### config.mk
export PLATFORM = ihp-sg13g2
export DESIGN_NAME = regfile_param_init
export DESIGN_NICKNAME = d
export VERILOG_FILES = /design/src/rtl/regfile_param_init.sv
export SDC_FILE = /design/constraint.sdc
export NUM_CORES = 1
export LEC_CHECK = 0
export ABC_AREA = 1
export ABC_CLOCK_PERIOD_IN_PS = 3600
export BUFFER_PORTS_ARGS = -buffer_cell sg13g2_buf_4
export CORE_MARGIN = 20
export CORE_UTILIZATION = 55
export DETAILED_ROUTE_END_ITERATION = 6
export PLACE_DENSITY = 0.79
export SYNTH_ARGS = -nofsm -noshare
export SYNTH_HDL_FRONTEND = slang
export SYNTH_SLANG_ARGS = --single-unit
### constraint.sdc
create_clock -name clk -period 3.6 [get_ports clk]
set_clock_uncertainty 0.15 [all_clocks]
set_input_delay 0 -clock clk [delete_from_list [all_inputs] [get_ports clk]]
set_output_delay 0 -clock clk [all_outputs]
set_load 0.01 [all_outputs]
### src/rtl/regfile_param_init.sv
// regfile_param_init: parametrised register file with two combinational read
// ports, one clocked write port, optional hard-wired zero register, optional
// write-to-read bypass and a post-reset clear sequencer.
//
// Ports:
//   clk            rising-edge clock
//   reset          synchronous active-high reset
//   Read_Reg_Num_1 read port 1 address
//   Read_Reg_Num_2 read port 2 address
//   Read_Data_1    read port 1 data (combinational)
//   Read_Data_2    read port 2 data (combinational)
//   RegWrite       write enable
//   Write_Reg_Num  write address
//   Write_Data     write data
//   init_busy      high while the clear sequence runs (registered)
//   wr_drop        one-cycle pulse: a write was discarded (registered)
module regfile_param_init #(
  parameter int unsigned       DATA_W   = 8,
  parameter int unsigned       ADDR_W   = 3,
  parameter int unsigned       NUM_REGS = 2 ** ADDR_W,
  parameter logic [DATA_W-1:0] INIT_VAL = '0,
  parameter int unsigned       ZERO_REG = 0,
  parameter int unsigned       BYPASS   = 1
) (
  input  logic              clk,
  input  logic              reset,
  input  logic [ADDR_W-1:0] Read_Reg_Num_1,
  input  logic [ADDR_W-1:0] Read_Reg_Num_2,
  output logic [DATA_W-1:0] Read_Data_1,
  output logic [DATA_W-1:0] Read_Data_2,
  input  logic              RegWrite,
  input  logic [ADDR_W-1:0] Write_Reg_Num,
  input  logic [DATA_W-1:0] Write_Data,
  output logic              init_busy,
  output logic              wr_drop
);

  typedef enum logic [0:0] {StClear, StReady} state_e;

  localparam logic [ADDR_W-1:0] LastIdx = ADDR_W'(NUM_REGS - 1);

  state_e              r_state;
  logic [ADDR_W-1:0]   r_cnt;
  logic                r_init_busy;
  logic                r_wr_drop;
  logic [DATA_W-1:0]   r_regs [NUM_REGS];

  logic w_wr_range;
  logic w_wr_zero;
  logic w_wr_drop;
  logic w_wr_commit;
  logic w_wr_fwd;

  function automatic logic in_range(input logic [ADDR_W-1:0] a);
    return 32'(a) < NUM_REGS;
  endfunction

  assign w_wr_range  = in_range(Write_Reg_Num);
  assign w_wr_zero   = (ZERO_REG != 0) && (Write_Reg_Num == '0);
  assign w_wr_drop   = RegWrite && (r_init_busy || (r_state == StClear) || !w_wr_range);
  // Writes to the zero register are swallowed without flagging a drop.
  assign w_wr_commit = RegWrite && !w_wr_drop && !w_wr_zero;
  // Zero-register reads are masked ahead of the bypass in read_mux.
  assign w_wr_fwd    = (BYPASS != 0) && RegWrite && !w_wr_drop;

  // Control: single-process FSM with registered outputs.
  always_ff @(posedge clk) begin
    if (reset) begin
      r_state     <= StClear;
      r_cnt       <= '0;
      r_init_busy <= 1'b1;
      r_wr_drop   <= 1'b0;
    end else begin
      r_wr_drop <= w_wr_drop;
      case (r_state)
        StClear: begin
          if (r_cnt == LastIdx) begin
            r_state     <= StReady;
            r_init_busy <= 1'b0;
          end else begin
            r_cnt <= r_cnt + ADDR_W'(1);
          end
        end
        StReady: ;
        default: begin
          r_state     <= StClear;
          r_cnt       <= '0;
          r_init_busy <= 1'b1;
        end
      endcase
    end
  end

  // Storage has no reset: contents survive a reset edge and are rewritten
  // by the clear sequence afterwards.
  always_ff @(posedge clk) begin
    if (!reset) begin
      if (r_state == StClear) begin
        r_regs[r_cnt] <= INIT_VAL;
      end else if (w_wr_commit) begin
        r_regs[Write_Reg_Num] <= Write_Data;
      end
    end
  end

  function automatic logic [DATA_W-1:0] read_mux(input logic [ADDR_W-1:0] a);
    logic [DATA_W-1:0] d;
    d = '0;
    if (r_init_busy) begin
      d = '0;
    end else if ((ZERO_REG != 0) && (a == '0)) begin
      d = '0;
    end else if (!in_range(a)) begin
      d = '0;
    end else if (w_wr_fwd && (Write_Reg_Num == a)) begin
      d = Write_Data;
    end else begin
      d = r_regs[a];
    end
    return d;
  endfunction

  assign Read_Data_1 = read_mux(Read_Reg_Num_1);
  assign Read_Data_2 = read_mux(Read_Reg_Num_2);
  assign init_busy   = r_init_busy;
  assign wr_drop     = r_wr_drop;

endmodule

==> results of run 1 <==
## final timing paths
path | start | endpoint | slack (ps) | cells past startpoint
setup reg to reg | r_state$_SDFF_PP0_ | r_regs[0][2]$_DFFE_PP_ | 1700 | 10
hold reg to reg | r_regs[2][6]$_DFFE_PP_ | r_regs[2][6]$_DFFE_PP_ | 140 | 2
setup / recovery | r_state$_SDFF_PP0_ | Read_Data_1[0] | 1620 | 11
hold / removal | reset | r_state$_SDFF_PP0_ | 30 | 3
## Yosys cell counts (2+ instances only)
library cell  instances  area [sq um]
nand3_1             117          1060
buf_8                17           401
a21oi_1              51           463
buf_2                 2          18.1
o21ai_1              67           608
nor2b_2               2          25.4
inv_1                42           229
nand2_2              12           131
nand2_1             192          1390
dfrbpq_1             70          3430
buf_1                31           225
xor2_1                6          87.1
nor2b_1              25           227
nor2_1               25           181
nor2_2                2          21.8
## per-stage QoR
step           area [sq um]  worst slack, ps
3_3_place_gp           9340             1850
5_1_grt               10000             1410
6_report              10000             1620
3_5_place_dp           9340             1780
2_1_floorplan          9060             2330
4_1_cts               10000             1620
## power breakdown
part | total, mW | switching, mW | internal (mW)
combinational | 0.150 | 0.0977 | 0.0521
sequential | 1.06 | 0.00225 | 1.05
clock | 0.575 | 0.231 | 0.344
total | 1.78 | 0.331 | 1.45
## layout make-up
| cell class | instances | area, sq um |
|---|---|---|
| clock buffers | 17 | 392 |
| clock inverters | 10 | 54.4 |
| fillers | 800 | 5010 |
| inverters | 44 | 247 |
| multi-input cells | 502 | 4230 |
| flip-flops and latches | 70 | 3430 |
| tie cells | 70 | 508 |
| repair buffers | 105 | 1170 |
## layer usage
metal	vias up	routed length, um
Metal5	-	5
Metal4	2	1510
Metal3	262	8130
Metal2	2293	10100
Metal1	2457	-
## cell families (layout without fill, tap and decap cells)
group | after synthesis | in the layout | synth area share, %
other cells | 1 | 70 | 0.0848
buf+inv | 94 | 176 | 10.4
flops | 70 | 70 | 40.1
simple gates | 377 | 377 | 35.8
compound gates | 119 | 119 | 12.7
xor+xnor | 6 | 6 | 1.02
## worst max-delay path, delay by kind of cell, from the launching register on
family / cells / cell delay, ps
buf+inv: 5 / 650
simple gates: 5 / 470
flops: 1 / 220
compound gates: 1 / 130
## state kept, by name (all words and copies together), names as in the netlist
register	count
r_regs	64
r_cnt	3
init_busy	1
r_state	1
wr_drop	1
## layout by cell type, fill, tap and decap left out
cell type      Yosys  final
buf_8             17     16
xor2_1             6      6
inv_4              1      1
inv_2              1      1
nor2b_1           25     25
dfrbpq_1          70     70
nand2_2           12     12
tiehi              1     70
nand2_1          192    192
nand3b_1           1      1
buf_1             31     53
nor2b_2            2      2
nor2_2             2      2
nand3_1          117    117
nor2_1            25     25
dlygate4sd3_1      0     15
o21ai_1           67     67
a221oi_1           1      1
nor3_1             1      1
a21oi_1           51     51
buf_4              0     38
inv_1             42     52
==> reports/metrics.csv, run 1 <==
stage,metric,value,unit
global_routing,global route total overflow,0,
floorplan,die area,0.0271,sq mm
clocking,root buffer cell,buf_4,
power_and_ir_drop,Tot Pwr,1.78,mW
clocking,# H-tree levels,4,
route,drt first pass iters,4,
global_routing,GRT Total Usage,10.2,%
route,drt total wl,19700,um
route,DR WL/cell,24.1,um
global_routing,GR peak layer,Metal2,
clocking,worst skew pair latency,340,ps
timing,Final period util,54.9,%
status,violated checks,fanout limit,
clocking,CTS Sinks,70,
clocking,CTS tree,done,
synthesis,Synth Register Bits,70,
finish,n_diodes,0,
worst_setup_path,Worst setup EP type,output port,
worst_setup_path,Critical Path RT,3450,ps
global_routing,routing usage on Metal2,26.6,%
worst_setup_path,crit path cell chain,"inv_4, nor2_2, buf_1, nand2_1, nor2_1, nand2_1, buf_1, buf_1, o21ai_1, nor2_1, buf_4",
global_routing,vias in the first global route,4843,
timing,worst slew pin tran,497,ps
floorplan,die height,165,um
synthesis,register area share after synthesis,40.1,%
power_and_ir_drop,Leak Pwr,358,nW
timing,Final Critical Period,1980,ps
floorplan,I/O Pins,38,
power_and_ir_drop,PwrDens,177,mW/mm^2
route,Vias,5014,
clocking,number of buffers created by CTS,17,
timing,Final Hold Fails,0,
floorplan,DIE WIDTH,165,um
synthesis,Netlist cell types,21,
power_and_ir_drop,maximum VDD drop,6840,uV
synthesis,Synth Instances,667,
timing,Setup-failing EPs final,0,
route,number of vias per cell,6.13,
floorplan,core area,0.0150,sq mm
timing,Final Hold Slack,32.5,ps
route,Remaining DRCs,0,
synthesis,Avg Inst Size Synth,12.8,sq um
finish,share of post-route cells with drive strength above 1,8.80,%
clocking,Longest Clk Path Bufs,2,
timing,Relative slew margins,80.2,%
worst_setup_path,kind of critical path,reg2out,
status,outcome,"finished, violations left",
placed_design,DP Wirelength,15200,um
clocking,post-CTS setup repair buffer count,0,
finish,Final Core Density,66.7,%
route,Routed Antenna Nets,0,
timing,"Slew Viols, Final",0,
worst_setup_path,WP data arrival,1830,ps
synthesis,Synth Flop Type,dfrbpq_1,
timing,fmax,506,MHz
global_routing,pin count of the biggest net entering global routing,17,
finish,Final Net Count,830,
floorplan,Starting Density,56.9,%
synthesis,Synth Cell Area,0.00856,sq mm
timing,setup TNS,0,ps
placed_design,dpl cells,776,
placed_design,PortBufs,37,
worst_setup_path,startpoint types,flip-flop,
finish,area grow syn2layout,17.2,%
worst_setup_path,"Max FO, Critical Path",8,
timing,RSZ-0062 raised after global routing,false,
worst_setup_path,max incr delay on CP,220,ps
timing,max-fanout violation count,1,
worst_setup_path,Slowest cell on crit path,dfrbpq_1,
clocking,# resized after CTS,0,
job,maxcap violations,0,
clocking,Clock transition at path regs,30,ps
worst_hold_path,Worst Hold Class,in2reg,
finish,Final Instance Count excl. Fillers,818,
clocking,Hold Buf Count CTS,15,
floorplan,site row count,32,
synthesis,Synth warnings,1,
global_routing,Metal3 usage,15.2,%
worst_setup_path,CP most frequent cell,buf_1,
global_routing,initial antenna violation count,0,
global_routing,GR Layer Usage Metal4,0.491,%
route,drt initial violations,322,
global_routing,first-pass GRT wire length,31200,um
floorplan,# Taps,0,
placed_design,GP Congestion,0.516,
Power figures use the tool's default switching activity.
==> inputs of run 2 (changes only) <==
ABC_CLOCK_PERIOD_IN_PS = 1900   (was 3600)
clock period = 1.9 ns   (was 3.6 ns; I/O delays follow)
==> reports/metrics.csv, run 2 (synthesized netlist as in run 1, its figures left out) <==
stage,metric,value,unit,change
floorplan,die area,0.0271,sq mm,unchanged
floorplan,Starting Density,56.9,%,unchanged
route,DR WL/cell,23.8,um,was 24.1 um
power_and_ir_drop,PwrDens,335,mW/mm^2,was 177 mW/mm^2
route,drt first pass iters,4,,unchanged
worst_setup_path,FF-to-FF setup slack,180,ps,was 1700 ps
timing,setup TNS,0,ps,unchanged
worst_setup_path,max incr delay on CP,220,ps,about the same
clocking,post-CTS setup repair buffer count,0,,unchanged
route,number of vias per cell,5.98,,was 6.13
route,drt total wl,19600,um,was 19700 um
finish,Final Net Count,836,,was 830
route,Remaining DRCs,0,,unchanged
finish,area grow syn2layout,17.9,%,was 17.2%
status,violated checks,fanout limit,,unchanged
worst_setup_path,Worst setup EP type,output port,,unchanged
worst_setup_path,Reg-to-Reg End,r_regs[0][7]$_DFFE_PP_,,was r_regs[0][2]$_DFFE_PP_
placed_design,DP Wirelength,15300,um,was 15200 um
finish,"commonest non-fill, non-tap cell in the layout",nand2_1,,unchanged
worst_setup_path,"Max FO, Critical Path",8,,unchanged
clocking,worst skew pair latency,340,ps,about the same
global_routing,GRT Total Usage,10.1,%,was 10.2%
worst_setup_path,Crit path max-delay family,simple AND/OR/NAND/NOR gates,,was buffers and inverters
clocking,Clock transition at path regs,30,ps,about the same
power_and_ir_drop,Leak Pwr,357,nW,was 358 nW
placed_design,GP Congestion,0.508,,was 0.516
timing,worst slew pin tran,371,ps,was 497 ps
placed_design,DP Worst Slack,334,ps,was 1780 ps
clocking,number of buffers created by CTS,17,,unchanged
clocking,Longest Clk Path Bufs,2,,unchanged
floorplan,# Taps,0,,unchanged
floorplan,site row count,32,,unchanged
worst_setup_path,R2R cell count,10,,unchanged
global_routing,vias in the first global route,4703,,was 4843
finish,max reg flops,64,,unchanged
timing,"Slew Viols, Final",0,,unchanged
timing,Setup-failing EPs final,0,,unchanged
global_routing,global route total overflow,0,,unchanged
worst_setup_path,Slowest cell on crit path,dfrbpq_1,,unchanged
finish,share of post-route cells with drive strength above 1,10.4,%,was 8.80%
job,maxcap violations,0,,unchanged
clocking,CTS Sinks,70,,unchanged
placed_design,PortBufs,37,,unchanged
global_routing,initial antenna violation count,0,,unchanged
timing,fmax,574,MHz,
status,outcome,"finished, violations left",,unchanged
global_routing,pin count of the biggest net entering global routing,17,,unchanged
worst_setup_path,reg-to-reg startpoint,r_state$_SDFF_PP0_,,unchanged
worst_hold_path,Hold Path Depth,3,,unchanged
floorplan,I/O Pins,38,,unchanged
finish,Final Instance Count excl. Fillers,824,,was 818
timing,"Worst Setup Slack, final",159,ps,was 1620 ps
global_routing,first-pass GRT wire length,31000,um,was 31200 um
timing,Final Hold Slack,26.7,ps,was 32.5 ps
worst_setup_path,WP data arrival,1590,ps,was 1830 ps
timing,Relative slew margins,85.2,%,was 80.2%
worst_setup_path,"Buf+Inv Stages, Crit Path",4,,was 5
finish,Top reg by flops,r_regs,,unchanged
worst_setup_path,crit path cell chain,"inv_4, nor2_2, buf_2, nand2_1, nor2_1, nand2_2, buf_2, nand2_1, nor2b_1, nor2_1, buf_4",,"was inv_4, nor2_2, buf_1, nand2_1, nor2_1, nand2_1, buf_1, buf_1, o21ai_1, nor2_1, buf_4"
route,Routed Antenna Nets,0,,unchanged
finish,n_diodes,0,,unchanged
power_and_ir_drop,maximum VDD drop,14400,uV,was 6840 uV
worst_setup_path,Critical Path RT,1750,ps,was 3450 ps
finish,Top Registers,"r_regs x64, r_cnt x3",,unchanged
clocking,root buffer cell,buf_4,,unchanged
timing,Final Critical Period,1740,ps,
route,drt initial violations,309,,was 322
worst_setup_path,kind of critical path,reg2out,,unchanged
finish,most frequent cells in the layout,"190 x nand2_1, 117 x nand3_1, 70 x dfrbpq_1, 70 x tiehi, 67 x o21ai_1",,"was 192 x nand2_1, 117 x nand3_1, 70 x dfrbpq_1, 70 x tiehi, 67 x o21ai_1"
timing,Final period util,91.6,%,
clocking,# H-tree levels,4,,unchanged
worst_hold_path,Hold Path Origin,reset,,unchanged
route,Vias,4931,,was 5014
worst_hold_path,Hold Path End,r_state$_SDFF_PP0_,,unchanged
finish,Final Core Density,67.1,%,was 66.7%
clocking,CTS tree,done,,unchanged
floorplan,DIE WIDTH,165,um,unchanged
placed_design,dpl cells,783,,was 776
floorplan,core area,0.0150,sq mm,unchanged
timing,max-fanout violation count,1,,unchanged
floorplan,die height,165,um,unchanged
worst_hold_path,Worst Hold Class,in2reg,,unchanged
timing,Final Hold Fails,0,,unchanged
worst_setup_path,startpoint types,flip-flop,,unchanged
finish,Fillers,799,,was 800
[run 2: cell types whose count changed in the layout (fill, tap and decap cells not counted), sizes merged]
| cell | previous run | this run |
|---|---|---|
| buf | 107 | 114 |
| dlygate4sd3 | 15 | 14 |
[run 2: power breakdown]
group / switching (mW) / internal [mW]
registers: 0.00446 / 2.00
logic: 0.183 / 0.0991
clock network: 0.453 / 0.651
[run 2: worst register-to-register path, delay by kind of cell, from the launching register on]
kind,cells,stage delay (ps)
AND/OR/NAND/NOR,7,620
buffers and inverters,3,610
flip-flops,1,220
[run 2: worst max-delay path by stage]
stage	start	end	slack [ps]	cells after the start
after CTS	r_state$_SDFF_PP0_	Read_Data_1[7]	50	11
after global routing	r_state$_SDFF_PP0_	Read_Data_1[4]	-2	11
after global placement	r_state$_SDFF_PP0_	r_regs[7][6]$_DFFE_PP_	400	10
after floorplan	r_state$_SDFF_PP0_	r_regs[1][0]$_DFFE_PP_	630	10
after detailed placement	r_state$_SDFF_PP0_	r_regs[7][6]$_DFFE_PP_	330	10
final	r_state$_SDFF_PP0_	Read_Data_1[7]	160	11
[run 2: repair_timing]
item / in CTS / in global routing
hold buffers: 13 / 1
hold endpoints to repair: 66 / 1
setup endpoints to repair: 0 / 15
gates resized for setup: 0 / 9
[run 2: area by class of cell]
type	count	area (sq um)	share of cell area, %
multi-input cells	502	4250	42.0
repair buffers	111	1220	12.1
clock buffers	17	392	3.88
tie cells	70	508	5.03
flip-flops and latches	70	3430	34.0
inverters	44	247	2.44
clock inverters	10	54.4	0.539
[run 2: per-layer routing]
metal	track usage, %	vias up	wire (um)
Metal1	-	2469	-
Metal5	0	-	7
Metal3	14.8	204	7990
Metal4	0.152	2	1110
Metal2	26.9	2256	10500
[run 2: metrics by stage]
stage | power (mW) | area, sq um
2_1_floorplan | 2.23 | 9060
5_1_grt | 3.50 | 10100
6_report | 3.39 | 10100
3_5_place_dp | 2.27 | 9400
3_3_place_gp | 2.27 | 9400
4_1_cts | 3.39 | 10100
==> inputs of run 3 (changes only) <==
ABC_CLOCK_PERIOD_IN_PS = 1800   (was 1900)
clock period = 1.8 ns   (was 1.9 ns; I/O delays follow)
==> reports/metrics.csv, run 3 (synthesized netlist as in run 1, its figures left out) <==
stage,metric,value,unit,change
placed_design,PortBufs,37,,unchanged
timing,Final Critical Period,1700,ps,
route,Routed Antenna Nets,0,,unchanged
clocking,worst skew pair latency,330,ps,was 340 ps
finish,final instance area,0.0102,sq mm,was 0.0101 sq mm
clocking,Longest Clk Path Bufs,2,,unchanged
worst_setup_path,kind of critical path,reg2out,,unchanged
worst_setup_path,R2R cell count,9,,was 10
worst_setup_path,Slowest cell on crit path,dfrbpq_1,,unchanged
clocking,number of buffers created by CTS,17,,unchanged
status,outcome,"finished, violations left",,unchanged
global_routing,pin count of the biggest net entering global routing,17,,unchanged
power_and_ir_drop,clock group share of total power,32.3,%,was 32.6%
finish,area of the multi-input gates,0.00425,sq mm,unchanged
worst_hold_path,Worst Hold Class,in2reg,,unchanged
timing,Relative slew margins,82.4,%,was 85.2%
floorplan,core area,0.0150,sq mm,unchanged
power_and_ir_drop,PwrDens,351,mW/mm^2,was 335 mW/mm^2
clocking,root buffer cell,buf_4,,unchanged
floorplan,I/O Pins,38,,unchanged
route,drt initial violations,285,,was 309
finish,most frequent cells in the layout,"189 x nand2_1, 117 x nand3_1, 70 x dfrbpq_1, 70 x tiehi, 67 x o21ai_1",,"was 190 x nand2_1, 117 x nand3_1, 70 x dfrbpq_1, 70 x tiehi, 67 x o21ai_1"
worst_setup_path,Critical Path RT,1650,ps,was 1750 ps
worst_setup_path,FF-to-FF setup slack,170,ps,was 180 ps
finish,Top Registers,"r_regs x64, r_cnt x3",,unchanged
power_and_ir_drop,Psw,0.667,mW,was 0.640 mW
power_and_ir_drop,maximum VDD drop,7510,uV,was 14400 uV
global_routing,GRT Total Usage,9.99,%,was 10.1%
worst_setup_path,Reg-to-Reg End,r_regs[6][2]$_DFFE_PP_,,was r_regs[0][7]$_DFFE_PP_
global_routing,initial antenna violation count,0,,unchanged
floorplan,# Taps,0,,unchanged
worst_setup_path,max incr delay on CP,220,ps,about the same
power_and_ir_drop,Leak Pwr,356,nW,was 357 nW
power_and_ir_drop,Reg power frac,59.1,%,about the same
finish,Reg area,0.00343,sq mm,unchanged
timing,"Slew Viols, Final",0,,unchanged
placed_design,Placed Area,0.00949,sq mm,was 0.00940 sq mm
power_and_ir_drop,Switching Share,18.7,%,was 18.9%
worst_setup_path,crit path from,r_state$_SDFF_PP0_,,unchanged
timing,fmax,587,MHz,
global_routing,vias in the first global route,4703,,unchanged
placed_design,dpl cells,788,,was 783
timing,worst slew pin tran,442,ps,was 371 ps
route,number of vias per cell,6.04,,was 5.98
floorplan,Starting Density,56.9,%,unchanged
global_routing,GR Layer Usage Metal4,0.728,%,was 0.152%
worst_setup_path,startpoint types,flip-flop,,unchanged
worst_hold_path,Hold Path End,r_state$_SDFF_PP0_,,unchanged
global_routing,Metal3 usage,14.6,%,was 14.8%
finish,max reg flops,64,,unchanged
timing,Setup-failing EPs final,0,,unchanged
route,DR WL/cell,23.3,um,was 23.8 um
timing,max-fanout violation count,1,,unchanged
global_routing,routing usage on Metal2,26.0,%,was 26.9%
global_routing,first-pass GRT wire length,30600,um,was 31000 um
floorplan,DIE WIDTH,165,um,unchanged
worst_hold_path,Hold Path Origin,reset,,unchanged
route,Remaining DRCs,0,,unchanged
global_routing,GR peak layer,Metal2,,unchanged
clocking,CTS Sinks,70,,unchanged
route,drt total wl,19300,um,was 19600 um
finish,Fillers,779,,was 799
worst_setup_path,WP data arrival,1550,ps,was 1590 ps
worst_hold_path,Hold Path Depth,3,,unchanged
finish,n_diodes,0,,unchanged
route,Vias,5010,,was 4931
floorplan,site row count,32,,unchanged
worst_setup_path,Crit path max-delay family,simple AND/OR/NAND/NOR gates,,unchanged
job,maxcap violations,0,,unchanged
timing,Final Hold Fails,0,,unchanged
placed_design,GP Congestion,0.497,,was 0.508
worst_setup_path,"Buf+Inv Stages, Crit Path",4,,unchanged
worst_setup_path,Worst setup EP type,output port,,unchanged
floorplan,die height,165,um,unchanged
finish,Final Net Count,841,,was 836
finish,Final Instance Count excl. Fillers,829,,was 824
clocking,# H-tree levels,4,,unchanged
worst_setup_path,"Max FO, Critical Path",8,,unchanged
power_and_ir_drop,combinational share of power,8.5,%,was 8.3%
global_routing,global route total overflow,0,,unchanged
timing,setup TNS,0,ps,unchanged
clocking,Clock transition at path regs,30,ps,about the same
worst_setup_path,reg-to-reg startpoint,r_state$_SDFF_PP0_,,unchanged
floorplan,die area,0.0271,sq mm,unchanged
route,drt first pass iters,4,,unchanged
clocking,CTS tree,done,,unchanged
power_and_ir_drop,Cell Int Power,2.90,mW,was 2.75 mW
placed_design,DP Wirelength,15400,um,was 15300 um
finish,share of post-route cells with drive strength above 1,10.6,%,was 10.4%
status,violated checks,fanout limit,,unchanged
finish,area grow syn2layout,18.8,%,was 17.9%
power_and_ir_drop,Tot Pwr,3.57,mW,was 3.39 mW
worst_setup_path,crit path cell chain,"inv_4, nor2_2, buf_2, nand2_2, nor2_1, nand2_2, buf_4, o21ai_1, nor2_1, buf_4",,"was inv_4, nor2_2, buf_2, nand2_1, nor2_1, nand2_2, buf_2, nand2_1, nor2b_1, nor2_1, buf_4"
timing,Final period util,94.6,%,
finish,Top reg by flops,r_regs,,unchanged
finish,"commonest non-fill, non-tap cell in the layout",nand2_1,,unchanged
==> run 3: how the worst max path moves through the flow <==
stage                                   endpoint  cells after the start
after detailed placement  r_regs[7][7]$_DFFE_PP_                      9
final                             Read_Data_1[5]                     10
after global routing              Read_Data_1[6]                     11
after global placement    r_regs[7][6]$_DFFE_PP_                      9
after floorplan           r_regs[1][0]$_DFFE_PP_                     10
after CTS                         Read_Data_1[3]                     11
==> run 3: worst min-delay path: stages <==
cell and delay (ps):
dlygate4sd3_1 350, buf_4 90, nor2_1 40
==> run 3: per-layer routing <==
metal | routed length (um) | part of all wire (%)
Metal2 | 9820 | 51
Metal3 | 7870 | 41
Metal5 | 51 | 0.26
Metal4 | 1570 | 8.1
==> run 3: power groups by stage <==
stage | clock [mW] | sequential [mW] | combinational (mW)
3_3_place_gp | 0 | 2.13 | 0.270
6_report | 1.16 | 2.11 | 0.305
4_1_cts | 1.17 | 2.11 | 0.296
5_1_grt | 1.25 | 2.11 | 0.335
3_5_place_dp | 0 | 2.13 | 0.278
2_1_floorplan | 0 | 2.13 | 0.217
==> run 3: metrics by stage <==
stage | hold slack [ps] | util [%] | worst slack, ps
6_report | 29.5 | 67.7 | 96.3
5_1_grt | 3.49 | 67.7 | -1.67
4_1_cts | 21.3 | 67.4 | 0.284
3_5_place_dp | 4.85 | 63.1 | 174
3_3_place_gp | -3.19 | 63.1 | 290
2_1_floorplan | -94.1 | - | 526
==> run 3: cell type report <==
class / instances / share of cell area, %
Clock inverter: 10 / 0.535
Tie cell: 70 / 4.99
Multi-Input combinational cell: 502 / 41.7
Timing Repair Buffer: 116 / 12.8
Inverter: 44 / 2.43
Clock buffer: 17 / 3.85
Sequential cell: 70 / 33.7
==> run 3: what timing repair did <==
item,4_1_cts,5_1_grt
endpoints found under the hold margin,70,0
hold buffers,12,0
setup buffers,0,2
resized for setup,2,6
setup endpoints to repair,6,14
